===== config.mk =====
export PLATFORM = asap7
export DESIGN_NAME = room_text_streamer
export DESIGN_NICKNAME = d
export VERILOG_FILES = /design/src/rtl/zork_text_pkg.sv /design/src/rtl/room_text_streamer.sv
export SDC_FILE = /design/constraint.sdc
export NUM_CORES = 1
export LEC_CHECK = 0
export BUFFER_PORTS_ARGS = -buffer_cell BUFx2_ASAP7_75t_R
export CELL_PAD_IN_SITES_DETAIL_PLACEMENT = 1
export CELL_PAD_IN_SITES_GLOBAL_PLACEMENT = 1
export CORE_MARGIN = 2.5
export CORE_UTILIZATION = 44
export CORNER = TC
export CTS_BUF_LIST = BUFx8_ASAP7_75t_R
export CTS_CLUSTER_DIAMETER = 5
export DETAILED_ROUTE_END_ITERATION = 7
export GPL_TIMING_DRIVEN = 0
export PLACE_DENSITY = 0.91
export SLEW_MARGIN = 10
export SYNTH_ARGS = -nofsm -noshare
export SYNTH_HDL_FRONTEND = slang
export SYNTH_SLANG_ARGS = --single-unit

===== constraint.sdc =====
# times in ps, capacitances in fF
create_clock -name clk -period 380 [get_ports clk]
set_input_delay 114 -clock clk [delete_from_list [all_inputs] [get_ports clk]]
set_output_delay 114 -clock clk [all_outputs]
set_load 0.5 [all_outputs]

===== src/rtl/zork_text_pkg.sv =====
// rtl/zork_text_pkg.sv - shared constants, widths and state type for the room text streamer
package zork_text_pkg;

    localparam int POS_W = 8;
    localparam int IDX_W = 8;

    localparam logic [7:0] ASCII_SPACE = 8'h20;
    localparam logic [7:0] ASCII_CR    = 8'h0D;
    localparam logic [7:0] ASCII_LF    = 8'h0A;

    typedef enum logic [2:0] {
        S_IDLE,
        S_FETCH,
        S_EMIT_SPC,
        S_EMIT_CHR,
        S_EMIT_CR,
        S_EMIT_LF,
        S_FINISH
    } stream_state_t;

    function automatic logic [POS_W-1:0] pack_pos(input logic [3:0] x, input logic [3:0] y);
        return {x, y};
    endfunction

endpackage


===== src/rtl/room_text_streamer.sv =====
// rtl/room_text_streamer.sv - sweeps a room ROM and streams word-wrapped text over valid/ready
module room_text_streamer
    import zork_text_pkg::*;
#(
    parameter int LINE_LEN = 40,
    parameter int END_RUN  = 8
) (
    input  logic             clk,
    input  logic             rst_n,
    input  logic             start,
    input  logic [POS_W-1:0] player_pos,
    output logic [POS_W-1:0] rom_player_pos,
    output logic [IDX_W-1:0] rom_screen_pos,
    input  logic [7:0]       rom_char,
    output logic [7:0]       tx_data,
    output logic             tx_valid,
    input  logic             tx_ready,
    output logic             busy,
    output logic             done
);

    localparam logic [7:0] LINE_LEN_B = 8'(LINE_LEN);
    localparam logic [7:0] END_RUN_B  = 8'(END_RUN);

    stream_state_t    state;
    logic [IDX_W-1:0] idx;
    logic [7:0]       spc_cnt;
    logic [7:0]       col;
    logic [7:0]       held;
    logic             chr_pend;
    logic             term;

    logic             xfer;
    logic [7:0]       col_inc;
    logic             wrap;
    logic             last_idx;

    assign xfer           = tx_valid & tx_ready;
    assign col_inc        = col + 8'd1;
    assign wrap           = (col_inc == LINE_LEN_B);
    assign last_idx       = (idx == '1);
    assign rom_screen_pos = idx;

    always_ff @(posedge clk or negedge rst_n) begin
        if (!rst_n) begin
            state          <= S_IDLE;
            rom_player_pos <= '0;
            idx            <= '0;
            spc_cnt        <= '0;
            col            <= '0;
            held           <= '0;
            chr_pend       <= 1'b0;
            term           <= 1'b0;
            tx_data        <= '0;
            tx_valid       <= 1'b0;
            busy           <= 1'b0;
            done           <= 1'b0;
        end else begin
            done <= 1'b0;
            case (state)
                S_IDLE: begin
                    if (start) begin
                        rom_player_pos <= player_pos;
                        idx            <= '0;
                        spc_cnt        <= '0;
                        col            <= '0;
                        chr_pend       <= 1'b0;
                        term           <= 1'b0;
                        busy           <= 1'b1;
                        state          <= S_FETCH;
                    end
                end
                S_FETCH: begin
                    if (rom_char == ASCII_SPACE) begin
                        // Spaces are only counted; they go out later if a printable follows.
                        if ((spc_cnt + 8'd1 == END_RUN_B) || last_idx) begin
                            spc_cnt <= '0;
                            if (col != 8'd0) begin
                                term     <= 1'b1;
                                tx_data  <= ASCII_CR;
                                tx_valid <= 1'b1;
                                state    <= S_EMIT_CR;
                            end else begin
                                state <= S_FINISH;
                            end
                        end else begin
                            spc_cnt <= spc_cnt + 8'd1;
                            idx     <= idx + 1'b1;
                        end
                    end else begin
                        held     <= rom_char;
                        chr_pend <= 1'b1;
                        tx_valid <= 1'b1;
                        if (spc_cnt != 8'd0) begin
                            tx_data <= ASCII_SPACE;
                            state   <= S_EMIT_SPC;
                        end else begin
                            tx_data <= rom_char;
                            state   <= S_EMIT_CHR;
                        end
                    end
                end
                S_EMIT_SPC: begin
                    if (xfer) begin
                        spc_cnt <= spc_cnt - 8'd1;
                        if (wrap) begin
                            col     <= '0;
                            tx_data <= ASCII_CR;
                            state   <= S_EMIT_CR;
                        end else begin
                            col <= col_inc;
                            if (spc_cnt == 8'd1) begin
                                tx_data <= held;
                                state   <= S_EMIT_CHR;
                            end
                        end
                    end
                end
                S_EMIT_CHR: begin
                    if (xfer) begin
                        chr_pend <= 1'b0;
                        if (last_idx) term <= 1'b1;
                        else          idx  <= idx + 1'b1;
                        // The last slot always leaves col non-zero, so it always closes the line.
                        if (wrap || last_idx) begin
                            col     <= '0;
                            tx_data <= ASCII_CR;
                            state   <= S_EMIT_CR;
                        end else begin
                            col      <= col_inc;
                            tx_valid <= 1'b0;
                            state    <= S_FETCH;
                        end
                    end
                end
                S_EMIT_CR: begin
                    if (xfer) begin
                        tx_data <= ASCII_LF;
                        state   <= S_EMIT_LF;
                    end
                end
                S_EMIT_LF: begin
                    if (xfer) begin
                        if (term) begin
                            tx_valid <= 1'b0;
                            state    <= S_FINISH;
                        end else if (spc_cnt != 8'd0) begin
                            tx_data <= ASCII_SPACE;
                            state   <= S_EMIT_SPC;
                        end else if (chr_pend) begin
                            tx_data <= held;
                            state   <= S_EMIT_CHR;
                        end else begin
                            tx_valid <= 1'b0;
                            state    <= S_FETCH;
                        end
                    end
                end
                S_FINISH: begin
                    done  <= 1'b1;
                    busy  <= 1'b0;
                    state <= S_IDLE;
                end
                default: state <= S_IDLE;
            endcase
        end
    end

endmodule

==> results of run 1 <==
==> registers in the layout (all words and copies together), names as in the netlist <==
signal / cells
held: 8
term: 1
done: 1
busy: 1
col: 8
rom_player_pos: 8
chr_pend: 1
state: 3
spc_cnt: 8
rom_screen_pos: 8
tx_valid: 1
tx_data: 8
==> routing by layer <==
metal	routed length (um)	part of all wire [%]	GRT usage [%]	vias up
M7	0	0	0	-
M1	-	-	-	1533
M6	0	0	0	0
M4	136	11	1.667	29
M3	613	49	12.30	256
M5	41	3.3	1.504	0
M2	449	36	13.36	2310
==> worst reg2reg max path, stage by stage (launching register included) <==
cell	delay, ps
DFFASRHQNx1	79
INVx2	34
AND3x1	53
AOI221x1	58
BUFx3	47
AO32x1	36
OR3x2	34
==> Yosys cell counts, types with 2 or more instances <==
library cell / number
AND2x2: 29
AND3x1: 19
AND4x1: 14
AND5x1: 3
AO21x1: 43
AO21x2: 2
AO221x1: 3
AO22x1: 2
AO22x2: 3
AO32x1: 9
AOI21x1: 13
BUFx2: 10
BUFx3: 4
BUFx6f: 3
DFFASRHQNx1: 56
INVx1: 51
NAND2x1: 18
NOR2x1: 14
NOR3x1: 3
OA211x2: 7
OA21x2: 21
OAI21x1: 10
OR2x2: 9
OR3x1: 15
OR3x2: 3
OR4x1: 10
OR4x2: 2
OR5x1: 2
XNOR2x2: 4
XOR2x2: 2
==> metrics by stage <==
step | hold slack (ps) | power [mW] | util, %
global route | 60.31 | 1.161 | 53.91
global placement | 57.05 | 0.9921 | 52.74
finish | 57.48 | 1.115 | 53.91
detailed placement | 58.84 | 1.008 | 52.74
floorplan | 55.19 | 0.8833 | -
CTS | 58.27 | 1.117 | 53.91
==> cell families (layout without fill, tap and decap cells) <==
family,Yosys count,after routing,synth area share (%)
simple gates,144,144,26.32
flops,56,56,40.64
buf+inv,69,123,7.284
xor+xnor,6,6,1.842
compound gates,116,116,23.83
other cells,1,56,0.08373
==> power by group through the flow <==
| stage | Clock [mW] | Sequential [mW] | Combinational, mW |
|---|---|---|---|
| 2_1_floorplan | 0 | 0.314 | 0.569 |
| 3_3_place_gp | 0 | 0.320 | 0.672 |
| 3_5_place_dp | 0 | 0.323 | 0.684 |
| 4_1_cts | 0.112 | 0.319 | 0.686 |
| 5_1_grt | 0.116 | 0.324 | 0.721 |
| 6_report | 0.110 | 0.319 | 0.686 |
==> final cells by class <==
type                            count  area [um2]  area share [%]
Clock inverter                      3      0.4666          0.7572
Multi-Input combinational cell    266       27.16           44.08
Buffer                             17       1.516           2.461
Tie cell                           56       2.449           3.975
Inverter                           52       2.289           3.715
Tap cell                           78       2.274           3.691
Clock buffer                        5      0.8748           1.420
Timing Repair Buffer               46       3.353           5.442
Sequential cell                    56       21.23           34.45
==> path summary, 6_finish.rpt <==
| check | to | cells after the start | startpoint | slack [ps] |
|---|---|---|---|---|
| hold reg to reg | tx_data[5] | 1 | tx_data[5] | 57 |
| min in group asynchronous | tx_data[4] | 1 | rst_n | 110 |
| setup / recovery | spc_cnt[6] | 8 | rom_char[2] | 18 |
| max in group asynchronous | col[1] | 1 | rst_n | 217 |
| hold / removal | tx_data[5] | 1 | tx_data[5] | 57 |
| setup reg to reg | spc_cnt[5] | 6 | state[0] | 35 |
==> flow_metrics.env, run 1 <==
export IMPL_die_h_um=15.90
export IMPL_wl_per_cell_um=2.143
export IMPL_viasPerCell=7.130
export IMPL_fin_crit_ps=362.5
export IMPL_track_usage_pct=5.965
export IMPL_route_detailed_drc=0
export IMPL_synth_warnings=1
export IMPL_critPathMaxStageDelay_ps=55
export IMPL_place_inst=571
export IMPL_fin_ws_ps=17.54
export IMPL_dr_pass1_iters=4
export IMPL_cts_sinks=56
export IMPL_post_cts_resize_count=0
export IMPL_fillCellCount=830
export IMPL_grt_pass1_vias=3960
export IMPL_coreArea_um2=114.3
export IMPL_clockPowerShare_pct=9.9
export IMPL_nets=520
export IMPL_cts_buffers=5
export IMPL_seq_power_share_pct=28.6
export IMPL_boundaryPins=47
export IMPL_syn2layout_area_growth_pct=17.95
export IMPL_h_tree_depth=2
export IMPL_slew_headroom_pct=19.63
export IMPL_design_area_um2=61.62
export IMPL_power_leakage_nw=43.70
export IMPL_cap_violations=0
export IMPL_synth_top_area_share_pct=40.64
export IMPL_syn_instance_count=392
export IMPL_setup_violations=0
export IMPL_final_setup_tns_ps=0
export IMPL_portBuffers=46
export IMPL_finalCritPeriodShare_pct=95.38
export IMPL_final_cell_mix="BUFx2 (56), DFFASRHQNx1 (56), TIEHIx1 (56)"
export IMPL_synth_seq_area_share_pct=40.64
export IMPL_path_clk_slew_ps=21
export IMPL_die_w_um=15.90
export IMPL_ant_nets=0
export IMPL_rsz0062_at_grt="no"
export IMPL_synthFlopType="DFFASRHQNx1"
export IMPL_dp_hpwl_um=971.6
export IMPL_crit_fanout=10
export IMPL_worstSetupEndpointType="register"
export IMPL_place_gp_congestion=0.5889
export IMPL_cts_tree="built"
export IMPL_vias=4128
export IMPL_drtIter0Drc=99
export IMPL_start_util_pct=45.71
export IMPL_worstSetupPathType="primary input to register"
export IMPL_fmax_mhz=2759
export IMPL_synth_area_leaders="DFFASRHQNx1 (41%), AO21x1 (7.2%), AND2x2 (4.9%)"
export IMPL_status="finished, final reports clean"
export IMPL_holdBufCountCts=0
export IMPL_postRouteWirelength_um=1241
export IMPL_clock_skew_final_ps=3.916
export IMPL_diodes=0
export IMPL_grt_max_degree=57
export IMPL_grt_ovfl_total=0
export IMPL_synth_seq_cells=56
export IMPL_arrival_ps=397
export IMPL_cts_post_setup_buffers_inserted=0
export IMPL_core_rowCount=39
export IMPL_peakVddDrop_v=0.007358
export IMPL_critPathTopFamily="simple AND/OR/NAND/NOR gates"
export IMPL_combPwrFrac_pct=61.5
export IMPL_p_int_mw=0.6376
export IMPL_dieArea_um2=252.7
export IMPL_synth_area_um2=52.24
export IMPL_power_density_nw_per_um2=18100
export IMPL_syn_area_per_cell_um2=0.1333
export IMPL_hold_viol=0
export IMPL_async_flop_share_pct=100.0
export IMPL_cp_slowest_cell="OR5x1"
export IMPL_crit_required_ps=414
export IMPL_netSwitchingFraction_pct=42.81
export IMPL_layout_cells_non_filler=579
export IMPL_power_switching_mw=0.4774
export IMPL_clk_latency_ps=51
export IMPL_grt_pass1_wl_um=1990
export IMPL_yosys_cell_types_count=38
export IMPL_tightest_slew_ps=257.2
export IMPL_post_dp_cell_area_um2=60.27
export IMPL_crit_chain="BUFx2 -> OR4x1 -> OR5x1 -> BUFx6f -> AOI221x1 -> BUFx3 -> AND4x1 -> OR3x2"
export IMPL_hold_path_class="register to register"
export IMPL_layout_drive_gt1_share_pct=31.54
export IMPL_pre_cts_slack_ps=-32.83
export IMPL_cp_buffers_inverters=3
export IMPL_cts_buffer_depth=2
export IMPL_synth_top_area_cell="DFFASRHQNx1"
export IMPL_critPathLaunchType="primary input"
export IMPL_drv_slew=0
export IMPL_cts_root_buf="BUFx8"
No activity file was read; power rests on OpenSTA's default activity.
==> inputs of run 2 (changes only) <==
Settings changed: CORE_MARGIN 2.5 to 2.
==> flow_metrics.env, run 2 (same netlist as run 1, synthesis figures left out) <==
export IMPL_status="finished, final reports clean"
export IMPL_worstSetupPathType="primary input to register"
export IMPL_core_rowCount=39
export IMPL_grt_ovfl_total=0
export IMPL_hold_path_class="register to register"
export IMPL_crit_cells=8
export IMPL_fmax_mhz=2784
export IMPL_crit_chain="BUFx2 -> OR4x1 -> OR5x1 -> BUFx6f -> AOI221x1 -> BUFx3 -> AND4x1 -> OR3x2"
export IMPL_ant_nets=0
export IMPL_coreArea_um2=113.7
export IMPL_arrival_ps=394
export IMPL_post_dp_cell_area_um2=60.27
export IMPL_drv_slew=0
export IMPL_crit_fanout=10
export IMPL_vias=4098
export IMPL_power_leakage_nw=43.81
export IMPL_syn2layout_area_growth_pct=18.09
export IMPL_peakVddDrop_v=0.006368
export IMPL_power_density_nw_per_um2=18180
export IMPL_whs_ps=58.45
export IMPL_grt_use_m3_pct=14.62
export IMPL_cts_root_buf="BUFx8"
export IMPL_start_util_pct=45.94
export IMPL_wl_per_cell_um=2.128
export IMPL_grt_pass1_vias=4002
export IMPL_viasPerCell=7.078
export IMPL_hold_viol=0
export IMPL_drtIter0Drc=99
export IMPL_fin_ws_ps=20.80
export IMPL_route_detailed_drc=0
export IMPL_cts_buffers=5
export IMPL_critPathLaunchType="primary input"
export IMPL_min_from="tx_data[3]"
export IMPL_use_m2_pct=14.77
export IMPL_crit_required_ps=414
export IMPL_critPathTopFamily="simple AND/OR/NAND/NOR gates"
export IMPL_clock_skew_final_ps=3.913
export IMPL_die_w_um=14.90
export IMPL_critPathMaxStageDelay_ps=54
export IMPL_r2r_start="state[0]"
export IMPL_pre_cts_slack_ps=-30.04
export IMPL_hold_depth=1
export IMPL_tightest_slew_ps=260.5
export IMPL_boundaryPins=47
export IMPL_cts_sinks=56
export IMPL_place_gp_congestion=0.6317
export IMPL_h_tree_depth=2
export IMPL_cp_startpoint="rom_char[2]"
export IMPL_cts_buffer_depth=2
export IMPL_finalCritPeriodShare_pct=94.53
export IMPL_cts_tree="built"
export IMPL_cp_buffers_inverters=3
export IMPL_total_power_mw=1.122
export IMPL_layout_drive_gt1_share_pct=31.54
export IMPL_portBuffers=46
export IMPL_dieArea_um2=221.9
export IMPL_grt_max_degree=57
export IMPL_holdBufCountCts=0
export IMPL_final_cell_mix="BUFx2 (56), DFFASRHQNx1 (56), TIEHIx1 (56)"
export IMPL_r2r_cells=6
export IMPL_worstSetupEndpointType="register"
export IMPL_cap_violations=0
export IMPL_grt_pass1_wl_um=2025
export IMPL_fin_util_pct=54.24
export IMPL_cp_slowest_cell="OR5x1"
export IMPL_slew_headroom_pct=18.59
export IMPL_dr_pass1_iters=4
export IMPL_post_cts_resize_count=0
export IMPL_use_m4_pct=1.606
export IMPL_postRouteWirelength_um=1232
export IMPL_track_usage_pct=6.726
export IMPL_dp_hpwl_um=969.4
export IMPL_setup_violations=0
export IMPL_fin_crit_ps=359.2
export IMPL_nets=520
export IMPL_diodes=0
export IMPL_die_h_um=14.90
export IMPL_design_area_um2=61.69
export IMPL_rsz0062_at_grt="no"
export IMPL_path_clk_slew_ps=22
export IMPL_clk_latency_ps=52
export IMPL_busiest_layer="M2"
export IMPL_cts_post_setup_buffers_inserted=0
run 2: cell types whose count changed in the layout (fill, tap and decap cells not counted):
cell / delta
INVx2: -1
INVx5: +1
CKINVDCx6p67: +1
CKINVDCx5p33: -1
run 2: worst paths after layout:
kind / to / slack [ps]
max: spc_cnt[6] / 21
min in group asynchronous: tx_data[6] / 107
max in group asynchronous: spc_cnt[0] / 217
max reg2reg: spc_cnt[5] / 35
min: tx_data[3] / 58
min reg2reg: tx_data[3] / 58
run 2: stage by stage:
step           instances  setup TNS, ps
6_report             579              0
5_1_grt              579              0
4_1_cts              579              0
3_5_place_dp         571         -466.8
3_3_place_gp         571         -405.6
2_1_floorplan        447              0
run 2: per-layer routing:
| layer | up-vias | wire length [um] |
|---|---|---|
| M7 | - | 0 |
| M6 | 0 | 0 |
| M5 | 2 | 24 |
| M4 | 26 | 113 |
| M3 | 251 | 641 |
| M2 | 2286 | 452 |
| M1 | 1533 | - |
run 2: report_power, final:
part	leakage, nW	total [mW]	switching (mW)	internal [mW]
clock network	1.60	0.116	0.0650	0.0507
registers	9.18	0.319	0.0556	0.263
logic	33.0	0.687	0.362	0.325
run 2: cell type report:
class / instances / area (um2)
Buffer: 17 / 1.516
Clock buffer: 5 / 0.8748
Clock inverter: 3 / 0.5395
Fill cell: 830 / 52.04
Inverter: 52 / 2.289
Multi-Input combinational cell: 266 / 27.16
Sequential cell: 56 / 21.23
Tap cell: 78 / 2.274
Tie cell: 56 / 2.449
Timing Repair Buffer: 46 / 3.353
==> inputs of run 3 (changes only) <==
Settings changed: ABC_AREA set to 1.
==> flow_metrics.env, run 3 <==
export IMPL_status="finished, final reports clean"
export IMPL_ant_nets=0
export IMPL_synth_seq_area_share_pct=34.73
export IMPL_route_detailed_drc=0
export IMPL_holdBufCountCts=0
export IMPL_cts_root_buf="BUFx8"
export IMPL_r2r_cells=12
export IMPL_grt_pass1_vias=4426
export IMPL_cp_slowest_cell="DFFASRHQNx1"
export IMPL_critPathCapture="tx_data[7]"
export IMPL_crit_fanout=8
export IMPL_peakVddDrop_v=0.004146
export IMPL_start_util_pct=44.93
export IMPL_cts_post_setup_buffers_inserted=0
export IMPL_place_gp_congestion=0.5760
export IMPL_hold_viol=0
export IMPL_synth_top_area_share_pct=34.73
export IMPL_rsz0062_at_grt="no"
export IMPL_crit_chain="NOR2x2 -> NAND3x2 -> OAI21x1 -> INVx1 -> OAI21x1 -> INVx1 -> AOI21x1 -> AOI21x1 -> OAI21x1 -> BUFx6f -> NAND2x1 -> NAND2x1"
export IMPL_r2r_end="tx_data[7]"
export IMPL_worstSetupEndpointType="register"
export IMPL_power_leakage_nw=50.95
export IMPL_layout_drive_gt1_share_pct=23.50
export IMPL_total_power_mw=1.170
export IMPL_diodes=0
export IMPL_slew_headroom_pct=13.74
export IMPL_nets=619
export IMPL_die_h_um=15.79
export IMPL_synth_seq_cells=56
export IMPL_final_common_cell="NAND2x1"
export IMPL_cts_tree="built"
export IMPL_synth_common_cells="NAND2x1 (81), INVx1 (78), DFFASRHQNx1 (56)"
export IMPL_crit_cells=12
export IMPL_critPathLaunchType="register"
export IMPL_h_tree_depth=2
export IMPL_die_w_um=15.79
export IMPL_critPathTopFamily="compound AO/OA/AOI/OAI gates"
export IMPL_fin_crit_ps=349.4
export IMPL_synth_warnings=1
export IMPL_dp_hpwl_um=1063
export IMPL_syn2layout_area_growth_pct=15.36
export IMPL_boundaryPins=47
export IMPL_final_cell_mix="NAND2x1 (81), INVx1 (79), DFFASRHQNx1 (56), TIEHIx1 (56), BUFx2 (46)"
export IMPL_yosys_cell_types_count=35
export IMPL_cts_sinks=56
export IMPL_synth_top_area_cell="DFFASRHQNx1"
export IMPL_syn_area_per_cell_um2=0.1245
export IMPL_worstSetupPathType="register to register"
export IMPL_async_flop_share_pct=100.0
export IMPL_grt_max_degree=57
export IMPL_postRouteWirelength_um=1320
export IMPL_fin_ws_ps=30.60
export IMPL_tightest_slew_ps=276.0
export IMPL_portBuffers=45
export IMPL_clk_latency_ps=52
export IMPL_arrival_ps=384
export IMPL_power_density_nw_per_um2=16590
export IMPL_wl_per_cell_um=1.924
export IMPL_coreArea_um2=136.0
export IMPL_synth_area_um2=61.12
export IMPL_synth_area_leaders="DFFASRHQNx1 (35%), NAND2x1 (12%), AO21x1 (6.4%)"
export IMPL_grt_ovfl_total=0
export IMPL_cp_startpoint="spc_cnt[1]"
export IMPL_post_cts_resize_count=0
export IMPL_drv_slew=0
export IMPL_setup_violations=0
export IMPL_drtIter0Drc=85
export IMPL_cts_buffers=5
export IMPL_yosysMostFrequentCell="NAND2x1"
export IMPL_dr_pass1_iters=4
export IMPL_track_usage_pct=6.656
export IMPL_syn_instance_count=491
export IMPL_finalCritPeriodShare_pct=91.95
export IMPL_ff2ff_setup_slack_ps=31
export IMPL_cts_buffer_depth=2
export IMPL_path_clk_slew_ps=20
export IMPL_grt_pass1_wl_um=2195
export IMPL_r2r_start="spc_cnt[1]"
export IMPL_critPathMaxStageDelay_ps=84
export IMPL_viasPerCell=6.461
export IMPL_cp_buffers_inverters=3
export IMPL_dieArea_um2=249.2
export IMPL_clock_skew_final_ps=3.500
export IMPL_vias=4432
export IMPL_cpMostUsedCell="OAI21x1"
export IMPL_cap_violations=0
export IMPL_synthFlopType="DFFASRHQNx1"
export IMPL_hold_path_class="register to register"
export IMPL_crit_required_ps=415
export IMPL_whs_ps=57.98
export IMPL_core_rowCount=43
export IMPL_fmax_mhz=2862
export IMPL_pre_cts_slack_ps=-22.29
## run 3: cell count changes in the layout (fill, tap and decap cells not counted), moves of 11 or more
cell,before,now
AND3x1,19,30
NOR2x1,14,35
INVx1,51,79
AND2x2,29,18
OAI21x1,10,33
NAND2x1,18,81
## run 3: how the worst min path moves through the flow
stage	start	end	slack, ps	depth (start not counted)
2_1_floorplan	busy	busy	55	1
3_3_place_gp	busy	busy	57	1
3_5_place_dp	busy	busy	59	1
4_1_cts	busy	busy	58	1
5_1_grt	busy	busy	60	1
6_report	busy	busy	58	1
## run 3: cell type report
class                           count  area (um2)
Fill cell                         967       65.54
Multi-Input combinational cell    330       33.90
Sequential cell                    56       21.23
Inverter                           91       4.272
Timing Repair Buffer               46       3.426
Tap cell                           86       2.508
Tie cell                           56       2.449
Buffer                             13       1.677
Clock buffer                        5      0.8748
Clock inverter                      3      0.1750
## run 3: kinds of logic after synthesis
family	count (synthesis)	share of synthesized area [%]
compound gates	112	19.11
simple gates	208	33.73
other cells	1	0.07156
flops	56	34.73
buf+inv	104	9.733
xor+xnor	10	2.624
## run 3: metrics by stage
step | utilization [%] | cell area (um2) | TNS (ps) | std cells
global route | 51.83 | 70.51 | 0 | 686
detailed placement | 50.95 | 69.31 | -130.4 | 677
global placement | 50.95 | 69.31 | -82.52 | 677
floorplan | - | 63.53 | 0 | 546
finish | 51.83 | 70.51 | 0 | 686
CTS | 51.72 | 70.36 | 0 | 685
## run 3: power breakdown
part           total (mW)  internal [mW]  switching, mW  leakage (nW)
clock               0.105         0.0474         0.0581          1.35
sequential          0.283          0.240         0.0427          8.95
combinational       0.781          0.313          0.469          40.7
## run 3: worst register-to-register path, stage delays in order, from the launching register on
cell and delay, ps:
DFFASRHQNx1 84, NOR2x2 33, NAND3x2 25, OAI21x1 19, INVx1 15, OAI21x1 20
INVx1 14, AOI21x1 25, AOI21x1 26, OAI21x1 22, BUFx6f 25, NAND2x1 14
NAND2x1 12
## run 3: routing by layer
metal | vias to the layer above | track usage, % | wire (um)
M7 | - | 0.04606 | 0
M6 | 0 | 0.02470 | 0
M5 | 0 | 1.574 | 44
M4 | 48 | 1.571 | 75
M3 | 200 | 14.93 | 711
M2 | 2473 | 13.94 | 488
M1 | 1711 | - | -
